==> src/rtl/johnson_phase_monitor.sv <==
// rtl/johnson_phase_monitor.sv - Johnson code phase decoder with successor checking and lock FSM
// Optional error counter: define JOHNSON_PHASE_MONITOR_ERRCNT_EN to add err_count.
module johnson_phase_monitor #(
  parameter int N        = 4,
  parameter int LOCK_CNT = 3
`ifdef JOHNSON_PHASE_MONITOR_ERRCNT_EN
  , parameter int CNT_W  = 8
`endif
) (
  input  logic                    clock,
  input  logic                    reset,
  input  logic                    en,
  input  logic [N-1:0]            Q,
  output logic [2*N-1:0]          phase,
  output logic [$clog2(2*N)-1:0]  phase_idx,
  output logic                    legal,
  output logic                    seq_err,
  output logic                    illegal,
  output logic                    locked
`ifdef JOHNSON_PHASE_MONITOR_ERRCNT_EN
  , output logic [CNT_W-1:0]      err_count
`endif
);

  localparam int IW = $clog2(2*N);
  localparam int GW = $clog2(LOCK_CNT+1);
  localparam logic [IW-1:0] LAST_IDX = IW'(2*N-1);

  typedef enum logic [1:0] {SEARCH, TRACK, LOCKED} state_t;

  state_t          state, state_nxt;
  logic [GW-1:0]   good_cnt, good_cnt_nxt, good_inc;
  logic            dec_legal;
  logic [IW-1:0]   dec_idx;
  logic [IW-1:0]   next_idx;
  logic            succ;
  logic            seq_nxt;
  logic [2*N-1:0]  phase_nxt;

  // Legal code for index k: k ones filling up from bit 0, then zeros filling up from bit 0.
  function automatic logic [N-1:0] code_of(input int k);
    logic [N-1:0] c;
    for (int b = 0; b < N; b++) begin
      c[b] = (k <= N) ? (b < k) : (b >= k - N);
    end
    return c;
  endfunction

  // Decode the incoming code against every legal Johnson pattern.
  always_comb begin
    dec_legal = 1'b0;
    dec_idx   = '0;
    for (int k = 0; k < 2*N; k++) begin
      if (Q == code_of(k)) begin
        dec_legal = 1'b1;
        dec_idx   = IW'(k);
      end
    end
    phase_nxt = {{(2*N-1){1'b0}}, 1'b1} << dec_idx;
  end

  // phase_idx only moves on legal samples, so it doubles as the previous legal index.
  always_comb begin
    next_idx = (phase_idx == LAST_IDX) ? '0 : phase_idx + 1'b1;
    succ     = (dec_idx == next_idx);
    good_inc = good_cnt + 1'b1;
  end

  // Lock FSM state register.
  always_ff @(posedge clock) begin
    if (reset) begin
      state    <= SEARCH;
      good_cnt <= '0;
    end else if (en) begin
      state    <= state_nxt;
      good_cnt <= good_cnt_nxt;
    end
  end

  // Lock FSM next-state: any illegal code drops back to SEARCH; a legal miss re-anchors in TRACK.
  always_comb begin
    state_nxt    = state;
    good_cnt_nxt = good_cnt;
    seq_nxt      = 1'b0;
    if (!dec_legal) begin
      state_nxt    = SEARCH;
      good_cnt_nxt = '0;
    end else begin
      case (state)
        SEARCH: begin
          state_nxt    = TRACK;
          good_cnt_nxt = '0;
        end
        TRACK: begin
          if (succ) begin
            good_cnt_nxt = good_inc;
            if (good_inc == GW'(LOCK_CNT)) state_nxt = LOCKED;
          end else begin
            seq_nxt      = 1'b1;
            good_cnt_nxt = '0;
          end
        end
        LOCKED: begin
          if (!succ) begin
            seq_nxt      = 1'b1;
            state_nxt    = TRACK;
            good_cnt_nxt = '0;
          end
        end
        default: begin
          state_nxt    = SEARCH;
          good_cnt_nxt = '0;
        end
      endcase
    end
  end

  // Lock FSM output decode from the registered state.
  always_comb begin
    locked = (state == LOCKED);
  end

  // Registered phase outputs; pulses are cleared whenever sampling is frozen.
  always_ff @(posedge clock) begin
    if (reset) begin
      phase     <= '0;
      phase_idx <= '0;
      legal     <= 1'b0;
      seq_err   <= 1'b0;
      illegal   <= 1'b0;
    end else if (en) begin
      legal   <= dec_legal;
      illegal <= !dec_legal;
      seq_err <= seq_nxt;
      if (dec_legal) begin
        phase     <= phase_nxt;
        phase_idx <= dec_idx;
      end else begin
        phase     <= '0;
      end
    end else begin
      seq_err <= 1'b0;
      illegal <= 1'b0;
    end
  end

`ifdef JOHNSON_PHASE_MONITOR_ERRCNT_EN
  // Saturating count of sequence and illegal-code events.
  always_ff @(posedge clock) begin
    if (reset) begin
      err_count <= '0;
    end else if (en && (seq_nxt || !dec_legal) && (err_count != {CNT_W{1'b1}})) begin
      err_count <= err_count + 1'b1;
    end
  end
`endif

endmodule

==> config.mk <==
export PLATFORM = asap7
export DESIGN_NAME = johnson_phase_monitor
export DESIGN_NICKNAME = d
export VERILOG_FILES = /design/src/rtl/johnson_phase_monitor.sv
export SDC_FILE = /design/constraint.sdc
export NUM_CORES = 1
export LEC_CHECK = 0
export BUFFER_PORTS_ARGS = -buffer_cell BUFx3_ASAP7_75t_R
export CORE_ASPECT_RATIO = 1.4
export CORE_MARGIN = 1.5
export CORE_UTILIZATION = 50
export CORNER = TC
export CTS_CLUSTER_SIZE = 20
export DETAILED_ROUTE_END_ITERATION = 16
export GPL_TIMING_DRIVEN = 0
export HOLD_SLACK_MARGIN = 2.0
export PLACE_DENSITY = 0.72
export SLEW_MARGIN = 30
export SYNTH_ARGS = -nofsm -noshare
export SYNTH_HDL_FRONTEND = slang
export SYNTH_SLANG_ARGS = --single-unit
==> constraint.sdc <==
# times in ps, capacitances in fF
create_clock -name clock -period 460 [get_ports clock]
set_input_delay 23 -clock clock [delete_from_list [all_inputs] [get_ports clock]]
set_output_delay 23 -clock clock [all_outputs]
set_load 1 [all_outputs]
Yosys cells after proc, flatten, opt, wreduce, memory -nomap -nowiden
Index checks and enable logic that the tools add are counted.

Register bits after elaboration: 18. Input port bits: 7.

$add $sub $neg: 2. Equality and inequality tests: 15. Shift operators: 1. Multiplexer cells: 27. Bitwise gates (word level): 3. Reductions and logical operators: 9.

Operator list (count): 3-bit 2-to-1 mux (7); 4-bit equality test (second input constant) (4); 2-bit 2-to-1 mux (7); 1-bit 2-to-1 mux (10); 3-bit inequality test (second input constant) (3); 8-bit 2-to-1 mux (1); 1-bit by 3-bit << shifter with 8-bit output (first input constant) (1); 2-bit one-hot mux with 3 select lines (1); 2-bit equality test (second input constant) (2); 4-bit by 1-bit equality test with 1-bit output (second input constant) (1); 4-bit by 2-bit equality test with 1-bit output (second input constant) (1); 4-bit by 3-bit equality test with 1-bit output (second input constant) (1); 4-bit zero test (1); 2-bit one-hot mux with 2 select lines (1); 2-bit AND reduction (2); 4-bit AND reduction (1); 2-bit OR reduction (2); 4-bit OR reduction (1); 3-bit by 1-bit adder with 3-bit output (second input constant) (1); 3-bit equality test (1); 3-bit equality test (second input constant) (1); 1-bit inverter (3); 2-bit by 1-bit adder with 2-bit output (second input constant) (1); 2-bit by 1-bit equality test with 1-bit output (second input constant) (1); 2 further kinds (2).

Logic depth before layout (Yosys ltp)
Gate-level depths: netlist of the first run.

Depth after elaboration: 12. Mapped depth: 8.

Worst setup path before layout of the first run
OpenSTA, ideal clock, no wires.

Path type: register to register. From: register phase_idx[0]. To: register state[0]. Setup time: 17.1 ps. Arrival: 253.2 ps. Data required time: 442.9 ps. Setup slack: 189.7 ps. Stages on the path, launching flop included: 8. Cell sequence: DFFHQNx1 > OR2x2 > XNOR2x2 > XNOR2x2 > AND4x1 > AO21x2 > AO21x1 > AO21x2.

Word-level cells in the longest chain between the ends: 5.

RTL lines: start: declaration (line 15) `output logic [$clog2(2*N)-1:0] phase_idx,`; start signal: assignment (line 137) `phase_idx <= dec_idx;`; 3-bit by 1-bit adder with 3-bit output / 3-bit equality test (equally long branches) (line 64) `next_idx = (phase_idx == LAST_IDX) ? '0 : phase_idx + 1'b1;`; 3-bit 2-to-1 mux (*) (line 64); 3-bit equality test (*) (line 65) `succ = (dec_idx == next_idx);`; 3-bit inequality test (no line); 4-bit AND reduction (no line) (*); end signal: assignment (line 75) `state <= state_nxt;`; end: declaration (line 31) `state_t state, state_nxt;`.

Mark *: on every way between the ends. The rest lies on a longest branch, timed or not. A chain may end at the register's enable or synchronous reset.

Final worst setup path of the first run
From: register phase_idx[1]. To: register state[0].

Same word-level chain as after synthesis.

==> results by group, run 1 <==
Pwr
  • Sw Ratio: 28.99%
  • Net Switching: 0.00002773 W
  • Comb power frac: 26.2%
  • Max VDD drop: 0.001611 V
  • Clock network power share: 21.7%
  • Sequential power share: 52.1%
  • Pwr Total: 0.00009564 W
  • Power Density: 4988 nW/um2
  • Leakage: 16.82 nW
  • Internal Power: 0.00006789 W

Detailed routing
  • Post-route ant nets: 0
  • Residual DRC: 0
  • WL/cell: 1.426 um
  • Iter 0 DRT Violations: 10
  • WL final: 288 um
  • Vias: 1160
  • DR pass1 iterations: 2
  • Vias per inst: 5.743

Synth
  • Post-Syn Area: 15.91 um2
  • Avg Cell Area, Syn: 0.1205 um2
  • Compound-Gate Fraction of Synth Area: 20.99%
  • Post-synthesis register bit count: 18
  • Adder-cell share of the synthesized area: 0%
  • Post-Syn Instances: 132
  • Warnings from Yosys: 1
  • Post-synthesis xor/xnor area fraction: 6.049%
  • Post-Synthesis Net Count: 139
  • Synth unique cells: 32
  • Main combinational cell family by area after synthesis: simple AND/OR/NAND/NOR gates
  • Simple-gate share of the synthesized area: 27.04%
  • Sequential share of the synthesized area: 33.00%

Clocking
  • Hold_buf cts: 1
  • CTS max path bufs: 2
  • CTS Sinks: 18
  • Worst-path clk slew: 30 ps
  • TritonCTS clock tree: built
  • # Post-CTS Setup Buffers: 0
  • H-tree Lvls: 1
  • Root Buffer: BUFx2
  • CTS Buf Count: 3
  • Resize count post-CTS: 0
  • Worst skew pair latency: 45 ps

Finish
  • Fill count: 179
  • Nets: 163
  • Inserted Diodes: 0
  • Final core occ: 62.26%
  • Area grow syn2layout: 20.53%
  • Post-Layout Inst Area: 19.17 um2
  • Layout cell share with drive strength beyond 1: 38.96%

Timing
  • Setup TNS Final: 0 ps
  • Fmax: 3510 MHz
  • Actual slew at the worst max-slew pin: 47.44 ps
  • Crit path time final: 284.9 ps
  • Final Max Slew Viols: 0
  • Hold Vio Cnt, Final: 0
  • Skew final: 0.5572 ps
  • Worst rel slew slack: 85.18%
  • Unrepaired setup endpoints after global routing: false
  • Fin crit share: 61.93%
  • # setup viols final: 0

Die
  • Row Count: 24
  • Die height: 9.672 um
  • Initial Utilization: 51.66%
  • DIE AREA: 75.11 um2
  • Die Wd: 7.766 um
  • Core Box Area: 30.79 um2
  • Boundary pin count: 22

Worst setup path
  • Arr. time, crit path: 322 ps
  • Crit Path Max Fanout: 5
  • R2R Path Start: phase_idx[1]$_SDFFE_PP0P_
  • Crit path launch type: flop
  • Kind of critical path: reg -> reg
  • Worst r2r path cells: 7
  • Reg2reg setup slack: 175 ps
  • Crit path capture type: flop
  • Worst path required time: 497 ps
  • FF-to-FF End: state[0]$_SDFFE_PP0P_

Placement
  • Placed cell area: 18.88 um2
  • Hpwl dp: 227 um
  • Buffers added on ports: 18
  • Placer Congestion: 0.4819

Hold path
  • Hold Crit Class: in -> reg
  • Min-delay src: reset
  • Hold Path Stages: 3
  • Min-Delay Endpoint: phase_idx[0]$_SDFFE_PP0P_

Global route
  • Vias in the first global route: 1069
  • Total track usage: 4.949%
  • First-pass GRT wire length: 469 um
  • Remaining Overflow, GRT: 0
  • Largest net degree at the start of global routing: 11

Job
  • Max-cap violations: 0

Outcome
  • Outcome: finished, final reports clean
registers in the layout (all words and copies together) (netlist names):
register / flops
seq_err: 1
good_cnt: 2
illegal: 1
state: 2
phase: 8
phase_idx: 3
legal: 1
stage by stage:
stage | std cells | hold slack [ps] | setup slack [ps]
final | 202 | 12.33 | 175.1
after global routing | 202 | 11.67 | 169.8
after CTS | 202 | 12.60 | 176.4
after detailed placement | 198 | 50.73 | 175.7
after global placement | 198 | 51.27 | 180.2
after floorplan | 132 | 45.98 | 189.7
worst max path at each step:
stage / start / to / slack, ps / depth (start not counted)
after floorplan: phase_idx[0]$_SDFFE_PP0P_ / state[0]$_SDFFE_PP0P_ / 190 / 7
after global placement: phase_idx[1]$_SDFFE_PP0P_ / state[0]$_SDFFE_PP0P_ / 180 / 7
after detailed placement: phase_idx[1]$_SDFFE_PP0P_ / state[0]$_SDFFE_PP0P_ / 176 / 7
after CTS: phase_idx[1]$_SDFFE_PP0P_ / state[0]$_SDFFE_PP0P_ / 176 / 7
after global routing: phase_idx[1]$_SDFFE_PP0P_ / state[0]$_SDFFE_PP0P_ / 170 / 7
final: phase_idx[1]$_SDFFE_PP0P_ / state[0]$_SDFFE_PP0P_ / 175 / 7
per-layer routing:
metal  routed length (um)  vias to the layer above  GRT usage [%]
M4                     25                       17          1.948
M7                      0                        -              0
M2                    107                      604          9.901
M5                     15                        0          2.380
M6                      0                        0              0
M3                    139                       58          9.852
M1                      -                      481              -
cell usage after synthesis:
| cell type | count | area [um2] |
|---|---|---|
| AOI211x1 | 1 | 0.1750 |
| XNOR2x2 | 5 | 0.8019 |
| DFFHQNx1 | 18 | 5.249 |
| AO21x1 | 6 | 0.5249 |
| AND2x2 | 6 | 0.5249 |
| NOR2x2 | 1 | 0.1458 |
| BUFx3 | 1 | 0.08748 |
| NAND2x2 | 1 | 0.1458 |
| OR4x1 | 4 | 0.4082 |
| INVx3 | 1 | 0.07290 |
| AO221x1 | 1 | 0.1458 |
| BUFx6f | 2 | 0.2916 |
| XOR2x2 | 1 | 0.1604 |
| AND5x1 | 1 | 0.1166 |
| AND4x1 | 6 | 0.6124 |
| INVx1 | 24 | 1.050 |
| OR2x2 | 1 | 0.08748 |
| BUFx2 | 4 | 0.2916 |
| OA21x2 | 7 | 0.7144 |
| AO21x2 | 2 | 0.2041 |
| AO32x1 | 1 | 0.1166 |
| OAI21x1 | 2 | 0.2333 |
| OR3x1 | 2 | 0.1750 |
| OA22x2 | 1 | 0.1458 |
| NAND3x1 | 1 | 0.1604 |
| NAND2x1 | 5 | 0.4374 |
| NOR2x1 | 11 | 0.9623 |
| AND3x1 | 6 | 0.5249 |
| OA211x2 | 4 | 0.4666 |
| AO22x1 | 2 | 0.2624 |
| BUFx12f | 1 | 0.2624 |
| AOI21x1 | 3 | 0.3499 |
worst max-delay path, cell delays in order (launching register included):
cell and delay [ps]:
DFFHQNx1 70, OR2x2 29, XNOR2x2 35, XNOR2x2 29
AND4x1 36, AO21x2 31, AO21x1 23, AO21x2 22
power groups by stage:
stage / Sequential, W / Combinational (W) / Clock, W
after floorplan: 0.0000517 / 0.0000197 / 0
after global placement: 0.0000518 / 0.0000248 / 0
after detailed placement: 0.0000519 / 0.0000250 / 0
after CTS: 0.0000499 / 0.0000252 / 0.0000209
after global routing: 0.0000499 / 0.0000262 / 0.0000224
final: 0.0000498 / 0.0000251 / 0.0000207
cell usage in the layout, fill, tap and decap left out, types with 5 or more instances in the layout:
cell type / count
AND3x1: 6
AND4x1: 6
INVx1: 24
DFFHQNx1: 18
NAND2x1: 5
AO21x1: 6
BUFx2: 8
OA21x2: 7
AND2x2: 6
BUFx3: 19
NOR2x1: 11
XNOR2x2: 5
cell type report:
cell class | count | area, um2 | area share (%)
flip-flops and latches | 18 | 5.249 | 27.38
inverters | 25 | 1.123 | 5.856
repair buffers | 19 | 1.648 | 8.593
clock buffers | 3 | 0.2187 | 1.141
multi-input cells | 81 | 8.602 | 44.87
plain buffers | 8 | 0.9331 | 4.867
well taps | 48 | 1.400 | 7.300
logic make-up (layout without fill, tap and decap cells):
| group | Yosys count | in the layout |
|---|---|---|
| XOR/XNOR | 6 | 6 |
| AO/OA/AOI/OAI | 30 | 30 |
| flip-flops | 18 | 18 |
| buffers and inverters | 33 | 55 |
| AND/OR/NAND/NOR | 45 | 45 |
Note: power is estimated with default switching activity, not from simulation.
==> run 2: changes to the inputs <==
--- a/config.mk
+++ b/config.mk
@@ -14,7 +14,7 @@
 export DETAILED_ROUTE_END_ITERATION = 16
 export GPL_TIMING_DRIVEN = 0
 export HOLD_SLACK_MARGIN = 2.0
-export PLACE_DENSITY = 0.72
+export PLACE_DENSITY = 0.75
 export SLEW_MARGIN = 30
 export SYNTH_ARGS = -nofsm -noshare
 export SYNTH_HDL_FRONTEND = slang
==> constraint.sdc (replaced) <==
# times in ps, capacitances in fF
create_clock -name clock -period 250 [get_ports clock]
set_input_delay 12.5 -clock clock [delete_from_list [all_inputs] [get_ports clock]]
set_output_delay 12.5 -clock clock [all_outputs]
set_load 1 [all_outputs]
==> results by group, run 2 (same netlist as run 1, synthesis figures left out) <==
Outcome
  • Outcome: complete, but fails checks
  • Failing checks: setup timing

Pwr
  • Net Switching: 0.00005098 W (+84%)
  • Power Density: 9077 nW/um2 (+82%)
  • Clock network power share: 21.1% (-0.6 points)
  • Sw Ratio: 28.77% (-0.23 points)
  • Internal Power: 0.0001262 W (+86%)
  • Max VDD drop: 0.003262 V (+100%)
  • Comb power frac: 27.4% (+1.2 points)
  • Sequential power share: 51.5% (-0.6 points)
  • Leakage: 17.52 nW (+4.2%)

Detailed routing
  • Vias: 1215 (+4.7%)
  • WL final: 297 um (+3.1%)
  • DR pass1 iterations: 2 (unchanged)
  • Iter 0 DRT Violations: 32 (+22)
  • WL/cell: 1.442 um (+1.1%)
  • Vias per inst: 5.898 (+2.7%)
  • Residual DRC: 0 (unchanged)
  • Post-route ant nets: 0 (unchanged)

Finish
  • Final core occ: 63.40% (+1.1 points)
  • Most frequent cells in the layout: 24 x INVx1, 23 x BUFx3, 18 x DFFHQNx1
  • Inserted Diodes: 0 (unchanged)
  • Area grow syn2layout: 22.73%
  • Most common cell after layout, fill and taps aside: INVx1
  • Layout cell share with drive strength beyond 1: 40.51% (+1.5 points)
  • Fill count: 176 (-1.7%)
  • Post-Layout Inst Area: 19.52 um2 (+1.8%)
  • Top reg by flops: phase
  • Nets: 167 (+2.5%)
  • Max reg flops: 8 (unchanged)
  • Largest regs: phase x8, phase_idx x3

Timing
  • Crit path time final: 262.7 ps (-22.12 ps)
  • # setup viols final: 3 (+3)
  • Actual slew at the worst max-slew pin: 46.57 ps (-0.8709 ps)
  • Fin crit share: 105.1% (+43 points)
  • Worst setup margin: -12.75 ps (-187.9 ps)
  • Setup TNS Final: -25.90 ps (-25.90 ps)
  • Hold slack: 3.808 ps (-8.526 ps)
  • Hold Vio Cnt, Final: 0 (unchanged)
  • Skew final: 0.4314 ps (-0.1258 ps)
  • Final Max Slew Viols: 0 (unchanged)
  • Unrepaired setup endpoints after global routing: true
  • Fmax: 3806 MHz (+8.4%)
  • Worst rel slew slack: 85.45% (+0.27 points)

Job
  • Max-cap violations: 0 (unchanged)

Global route
  • Grt peak-use layer: M3
  • Total track usage: 5.231% (+0.28 points)
  • Vias in the first global route: 1135 (+6.2%)
  • Grt M2 use: 10.40% (+0.50 points)
  • Largest net degree at the start of global routing: 11 (unchanged)
  • First-pass GRT wire length: 501 um (+6.8%)
  • Routing usage on M3: 11.16% (+1.3 points)
  • Routing usage on M4: 1.892% (-0.056 points)
  • Remaining Overflow, GRT: 0 (unchanged)

Clocking
  • Resize count post-CTS: 0 (unchanged)
  • CTS Sinks: 18 (unchanged)
  • CTS Buf Count: 3 (unchanged)
  • CTS max path bufs: 2 (unchanged)
  • H-tree Lvls: 1 (unchanged)
  • Root Buffer: BUFx2
  • Worst-path clk slew: 30 ps (about the same)
  • Worst skew pair latency: 44 ps (about the same)
  • TritonCTS clock tree: built

Die
  • Die Wd: 7.766 um (unchanged)
  • Boundary pin count: 22 (unchanged)
  • Row Count: 24 (unchanged)
  • Core Box Area: 30.79 um2 (unchanged)
  • DIE AREA: 75.11 um2 (unchanged)
  • Die height: 9.672 um (unchanged)
  • Initial Utilization: 51.66% (unchanged)

Worst setup path
  • R2R Path Start: phase_idx[0]$_SDFFE_PP0P_
  • Buf/Inv on CP: 0 (unchanged)
  • Crit-path cells: OR2x2 -> XNOR2x2 -> XNOR2x2 -> AND4x1 -> AO21x2 -> AO21x1 -> AO21x2
  • Slowest cell on crit path: DFFHQNx1
  • Arr. time, crit path: 300 ps (-22 ps)
  • Worst r2r path cells: 7 (unchanged)
  • Worst path required time: 287 ps (-210 ps)
  • Kind of critical path: reg -> reg
  • Reg2reg setup slack: -13 ps (-188 ps)
  • Crit path launch type: flop
  • CP max stage delay: 59 ps (-11 ps)
  • CP top delay family: compound AO/OA/AOI/OAI gates
  • Critical Path Stages: 7 (unchanged)
  • FF-to-FF End: state[0]$_SDFFE_PP0P_
  • Crit Path Max Fanout: 4 (-1)
  • Crit path capture type: flop

Placement
  • Hpwl dp: 231 um (+1.8%)
  • Placed cell area: 18.88 um2 (unchanged)
  • Placer Congestion: 0.4809 (-0.21%)
  • Buffers added on ports: 18 (unchanged)

Hold path
  • Min-Delay Endpoint: phase_idx[0]$_SDFFE_PP0P_
  • Min-delay src: reset
  • Hold Crit Class: in -> reg
  • Hold Path Stages: 3 (unchanged)
-- run 2: metrics by stage --
step	worst slack, ps	std cells	total power [W]
6_report	-12.75	206	0.0001772
4_1_cts	-11.07	205	0.0001775
5_1_grt	-19.06	206	0.0001830
3_3_place_gp	-28.54	198	0.0001410
2_1_floorplan	-19.77	132	0.0001312
3_5_place_dp	-31.37	198	0.0001415
-- run 2: how the worst max path moves through the flow --
stage / start / endpoint
2_1_floorplan: phase_idx[1]$_SDFFE_PP0P_ / state[0]$_SDFFE_PP0P_
3_3_place_gp: phase_idx[1]$_SDFFE_PP0P_ / state[0]$_SDFFE_PP0P_
3_5_place_dp: phase_idx[1]$_SDFFE_PP0P_ / state[0]$_SDFFE_PP0P_
4_1_cts: phase_idx[1]$_SDFFE_PP0P_ / state[0]$_SDFFE_PP0P_
5_1_grt: phase_idx[1]$_SDFFE_PP0P_ / state[0]$_SDFFE_PP0P_
6_report: phase_idx[0]$_SDFFE_PP0P_ / state[0]$_SDFFE_PP0P_
-- run 2: final cells by class --
type	count	area [um2]	area share, %
Buffer	8	0.9331	4.780
Clock buffer	3	0.2187	1.120
Inverter	25	1.123	5.751
Multi-Input combinational cell	81	8.602	44.06
Sequential cell	18	5.249	26.89
Tap cell	48	1.400	7.170
Timing Repair Buffer	23	1.997	10.23
-- run 2: routing by layer --
layer	vias up	wire length, um	share of wire, %
M1	489	-	-
M2	652	106	36
M3	58	156	53
M4	16	22	7.4
M5	0	11	3.7
M6	0	0	0
M7	-	0	0
-- run 2: worst register-to-register path: stages (launching register included) --
cell      delay (ps)
DFFHQNx1          59
OR2x2             24
XNOR2x2           35
XNOR2x2           29
AND4x1            33
AO21x2            28
AO21x1            24
AO21x2            23
-- run 2: power by group through the flow --
stage	logic, W	clock network, W	registers (W)
6_report	0.0000486	0.0000374	0.0000912
5_1_grt	0.0000507	0.0000409	0.0000914
4_1_cts	0.0000481	0.0000382	0.0000912
3_5_place_dp	0.0000461	0	0.0000954
3_3_place_gp	0.0000457	0	0.0000953
2_1_floorplan	0.0000362	0	0.0000950
-- run 2: timing repair --
item / 4_1_cts / 5_1_grt
setup buffers: 3 / 1
endpoints found under the hold margin: 3 / 0
hold buffers: 1 / 0
pin swaps: 0 / 0
setup endpoints to repair: 4 / 4
==> run 3: changes to the inputs <==
--- a/config.mk
+++ b/config.mk
@@ -5,6 +5,7 @@
 export SDC_FILE = /design/constraint.sdc
 export NUM_CORES = 1
 export LEC_CHECK = 0
+export ABC_AREA = 1
 export BUFFER_PORTS_ARGS = -buffer_cell BUFx3_ASAP7_75t_R
 export CORE_ASPECT_RATIO = 1.4
 export CORE_MARGIN = 1.5
@@ -14,7 +15,7 @@
 export DETAILED_ROUTE_END_ITERATION = 16
 export GPL_TIMING_DRIVEN = 0
 export HOLD_SLACK_MARGIN = 2.0
-export PLACE_DENSITY = 0.75
+export PLACE_DENSITY = 0.74
 export SLEW_MARGIN = 30
 export SYNTH_ARGS = -nofsm -noshare
 export SYNTH_HDL_FRONTEND = slang
==> results by group, run 3 <==
Synth
  • Sequential share of the synthesized area: 27.91% (-5.1 points)
  • Post-Synthesis Net Count: 161 (+16%)
  • Synth top area cells: DFFHQNx1 28%, NOR2x1 7.9%, NAND2x2 6.2%
  • Synth unique cells: 29 (-9.4%)
  • Post-Syn Instances: 154 (+17%)
  • Post-synthesis register bit count: 18 (unchanged)
  • Main synth FF type: DFFHQNx1
  • Avg Cell Area, Syn: 0.1221 um2 (+1.3%)
  • Warnings from Yosys: 1 (unchanged)
  • Post-synth top area cell: DFFHQNx1
  • Post-synth top cells: 21 x INVx1, 18 x DFFHQNx1, 17 x NOR2x1
  • Async SR Flop Fraction: 0% (unchanged)
  • Post-Syn Area: 18.81 um2 (+18%)
  • Yosys top cell area share: 27.91% (-5.1 points)
  • Cell with the most instances after synthesis: INVx1

Detailed routing
  • Post-route ant nets: 0 (unchanged)
  • M3 wire len: 188 um (+21%)
  • Wire length on M4: 15 um (-32%)
  • WL/cell: 1.376 um (-4.6%)
  • Routed M2 length: 105 um (-0.94%)
  • Residual DRC: 0 (unchanged)
  • WL final: 322 um (+8.4%)
  • Vias: 1268 (+4.4%)
  • DR pass1 iterations: 2 (unchanged)
  • Iter 0 DRT Violations: 7 (-78%)
  • Vias per inst: 5.419 (-8.1%)
  • Max layer used: M5

Finish
  • Most frequent cells in the layout: 21 x INVx1, 20 x BUFx3, 18 x DFFHQNx1
  • Top reg by flops: phase
  • Layout cell share with drive strength beyond 1: 42.31% (+1.8 points)
  • Post-Layout Inst Area: 22.69 um2 (+16%)
  • Area grow syn2layout: 20.62%
  • Most common cell after layout, fill and taps aside: INVx1
  • Non-filler cells in the finished layout: 234 (+14%)
  • Fill count: 205 (+16%)
  • Max reg flops: 8 (unchanged)
  • Inserted Diodes: 0 (unchanged)
  • Nets: 190 (+14%)
  • Largest regs: phase x8, phase_idx x3

Pwr
  • Sw Ratio: 32.13% (+3.4 points)
  • Max VDD drop: 0.003239 V (-0.73%)
  • Power Density: 8906 nW/um2 (-1.9%)
  • Net Switching: 0.00006492 W (+27%)
  • Internal Power: 0.0001371 W (+8.6%)
  • Clock network power share: 23.5% (+2.4 points)
  • Sequential power share: 45.6% (-5.9 points)
  • Comb power frac: 30.9% (+3.5 points)
  • Leakage: 19.82 nW (+13%)

Timing
  • Fmax: 3773 MHz (-0.85%)
  • Crit path time final: 265.0 ps (+2.262 ps)
  • # setup viols final: 4 (+1)
  • Skew final: 3.644 ps (+3.213 ps)
  • Unrepaired setup endpoints after global routing: true
  • Worst rel slew slack: 81.36% (-4.1 points)
  • Final Max Slew Viols: 0 (unchanged)
  • Worst setup margin: -15.01 ps (-2.262 ps)
  • Hold Vio Cnt, Final: 0 (unchanged)
  • Fin crit share: 106.0% (+0.90 points)
  • Actual slew at the worst max-slew pin: 59.64 ps (+13.07 ps)

Worst setup path
  • Buf/Inv on CP: 1 (+1)
  • Worst path required time: 287 ps (about the same)
  • Slowest cell on crit path: DFFHQNx1
  • Crit Path Max Fanout: 6 (+2)
  • Kind of critical path: reg -> reg
  • Arr. time, crit path: 302 ps (+3 ps)
  • Crit path capture type: flop
  • Crit-path cells: NOR2x1 -> XOR2x2 -> XOR2x1 -> OAI21x1 -> NOR2x1 -> AOI21x1 -> BUFx3 -> NAND3x1 -> AOI21x1
  • CP max stage delay: 66 ps (+7 ps)
  • Crit path launch type: flop
  • CP top delay family: flip-flops

Global route
  • Remaining Overflow, GRT: 0 (unchanged)
  • Total track usage: 5.060% (-0.17 points)
  • Vias in the first global route: 1318 (+16%)
  • Largest net degree at the start of global routing: 11 (unchanged)
  • First-pass GRT wire length: 551 um (+10%)

Clocking
  • Root Buffer: BUFx2
  • CTS Sinks: 18 (unchanged)
  • CTS max path bufs: 2 (unchanged)
  • TritonCTS clock tree: built
  • Worst skew pair latency: 46 ps (about the same)
  • CTS Buf Count: 3 (unchanged)
  • H-tree Lvls: 1 (unchanged)
  • Worst-path clk slew: 33 ps (+4 ps)

Hold path
  • Hold Crit Class: in -> reg

Outcome
  • Failing checks: setup timing
  • Outcome: complete, but fails checks

Die
  • Boundary pin count: 22 (unchanged)
  • Die Wd: 8.183 um (+5.4%)
  • Core Box Area: 36.01 um2 (+17%)
  • Initial Utilization: 52.23% (+0.57 points)
  • Die height: 10.26 um (+6.0%)
  • Row Count: 26 (+8.3%)
  • DIE AREA: 83.92 um2 (+12%)

Placement
  • Hpwl dp: 268.5 um (+16%)
  • Placed cell area: 21.72 um2 (+15%)
  • Placer Congestion: 0.4933 (+2.6%)
  • Dpl cells: 222 (+12%)
  • Buffers added on ports: 16 (-2)

Job
  • Max-cap violations: 0 (unchanged)
-- run 3: cell types whose count changed after synthesis, sizes merged, moves of 5 or more --
cell   before  now
AND3        6    1
AOI21       3   10
NAND2       6   16
NAND3       1    6
NOR2       12   19
OAI21       2    9
-- run 3: final cells by class --
type / instances / area, um2 / share of cell area [%]
timing repair buffer: 25 / 2.114 / 9.319
tap: 52 / 1.516 / 6.684
multi-input combinational: 99 / 11.11 / 48.97
clock buffer: 4 / 0.3353 / 1.478
buffer: 7 / 0.9185 / 4.049
inverter: 29 / 1.443 / 6.362
sequential: 18 / 5.249 / 23.14
-- run 3: per-layer routing --
metal  vias to the layer above  global-route usage [%]
M5                           0                   1.769
M7                           -                       0
M2                         667                   8.609
M4                          16                   1.308
M1                         542                       -
M6                           0                       0
M3                          43                   12.49
-- run 3: per-stage QoR --
| step | worst slack [ps] | hold slack, ps | power [W] | util (%) | setup TNS [ps] |
|---|---|---|---|---|---|
| after floorplan | -18.01 | 35.80 | 0.0001458 | - | -54.94 |
| after global placement | -28.91 | 40.78 | 0.0001547 | 60.32 | -95.28 |
| after detailed placement | -32.95 | 40.88 | 0.0001556 | 60.32 | -113.4 |
| after CTS | -21.13 | 2.486 | 0.0002043 | 63.24 | -66.52 |
| after global routing | -27.37 | 3.519 | 0.0002082 | 63.00 | -94.62 |
| final | -15.01 | 3.449 | 0.0002020 | 63.00 | -44.63 |
-- run 3: power groups by stage --
stage / clock network, W / registers [W] / logic [W]
floorplan: 0 / 0.0000956 / 0.0000502
global placement: 0 / 0.0000958 / 0.0000589
detailed placement: 0 / 0.0000959 / 0.0000597
CTS: 0.0000487 / 0.0000919 / 0.0000637
global route: 0.0000502 / 0.0000923 / 0.0000658
finish: 0.0000475 / 0.0000921 / 0.0000625
-- run 3: logic make-up (layout without fill, tap and decap cells) --
logic type	after synthesis	after routing	synth area share (%)
XOR/XNOR	5	5	4.341
buffers and inverters	37	65	13.02
flip-flops	18	18	27.91
AO/OA/AOI/OAI	38	38	22.64
AND/OR/NAND/NOR	56	56	32.09
-- run 3: worst register-to-register path, stage delays in order (launching register included) --
cell	delay [ps]
DFFHQNx1	66
NOR2x1	16
XOR2x2	32
XOR2x1	28
OAI21x1	11
NOR2x1	18
AOI21x1	34
BUFx3	29
NAND3x1	11
AOI21x1	12
-- run 3: path summary, 6_finish.rpt --
| check | start | to | slack [ps] | cells after the start |
|---|---|---|---|---|
| setup / recovery | phase_idx[1]$_SDFFE_PP0P_ | state[0]$_SDFFE_PP0P_ | -15 | 9 |
| hold / removal | Q[3] | phase[3]$_SDFFE_PP0P_ | 3 | 4 |
| setup reg to reg | phase_idx[1]$_SDFFE_PP0P_ | state[0]$_SDFFE_PP0P_ | -15 | 9 |
| hold reg to reg | phase[3]$_SDFFE_PP0P_ | phase[3]$_SDFFE_PP0P_ | 66 | 2 |
-- run 3: timing repair --
item / CTS / global route
gates resized for setup: 0 / 0
endpoints found under the hold margin: 6 / 0
hold buffers: 5 / 0
gates cloned: 0 / 0
pin swaps: 3 / 5
endpoints found under the setup margin: 4 / 4
setup buffers: 4 / 0
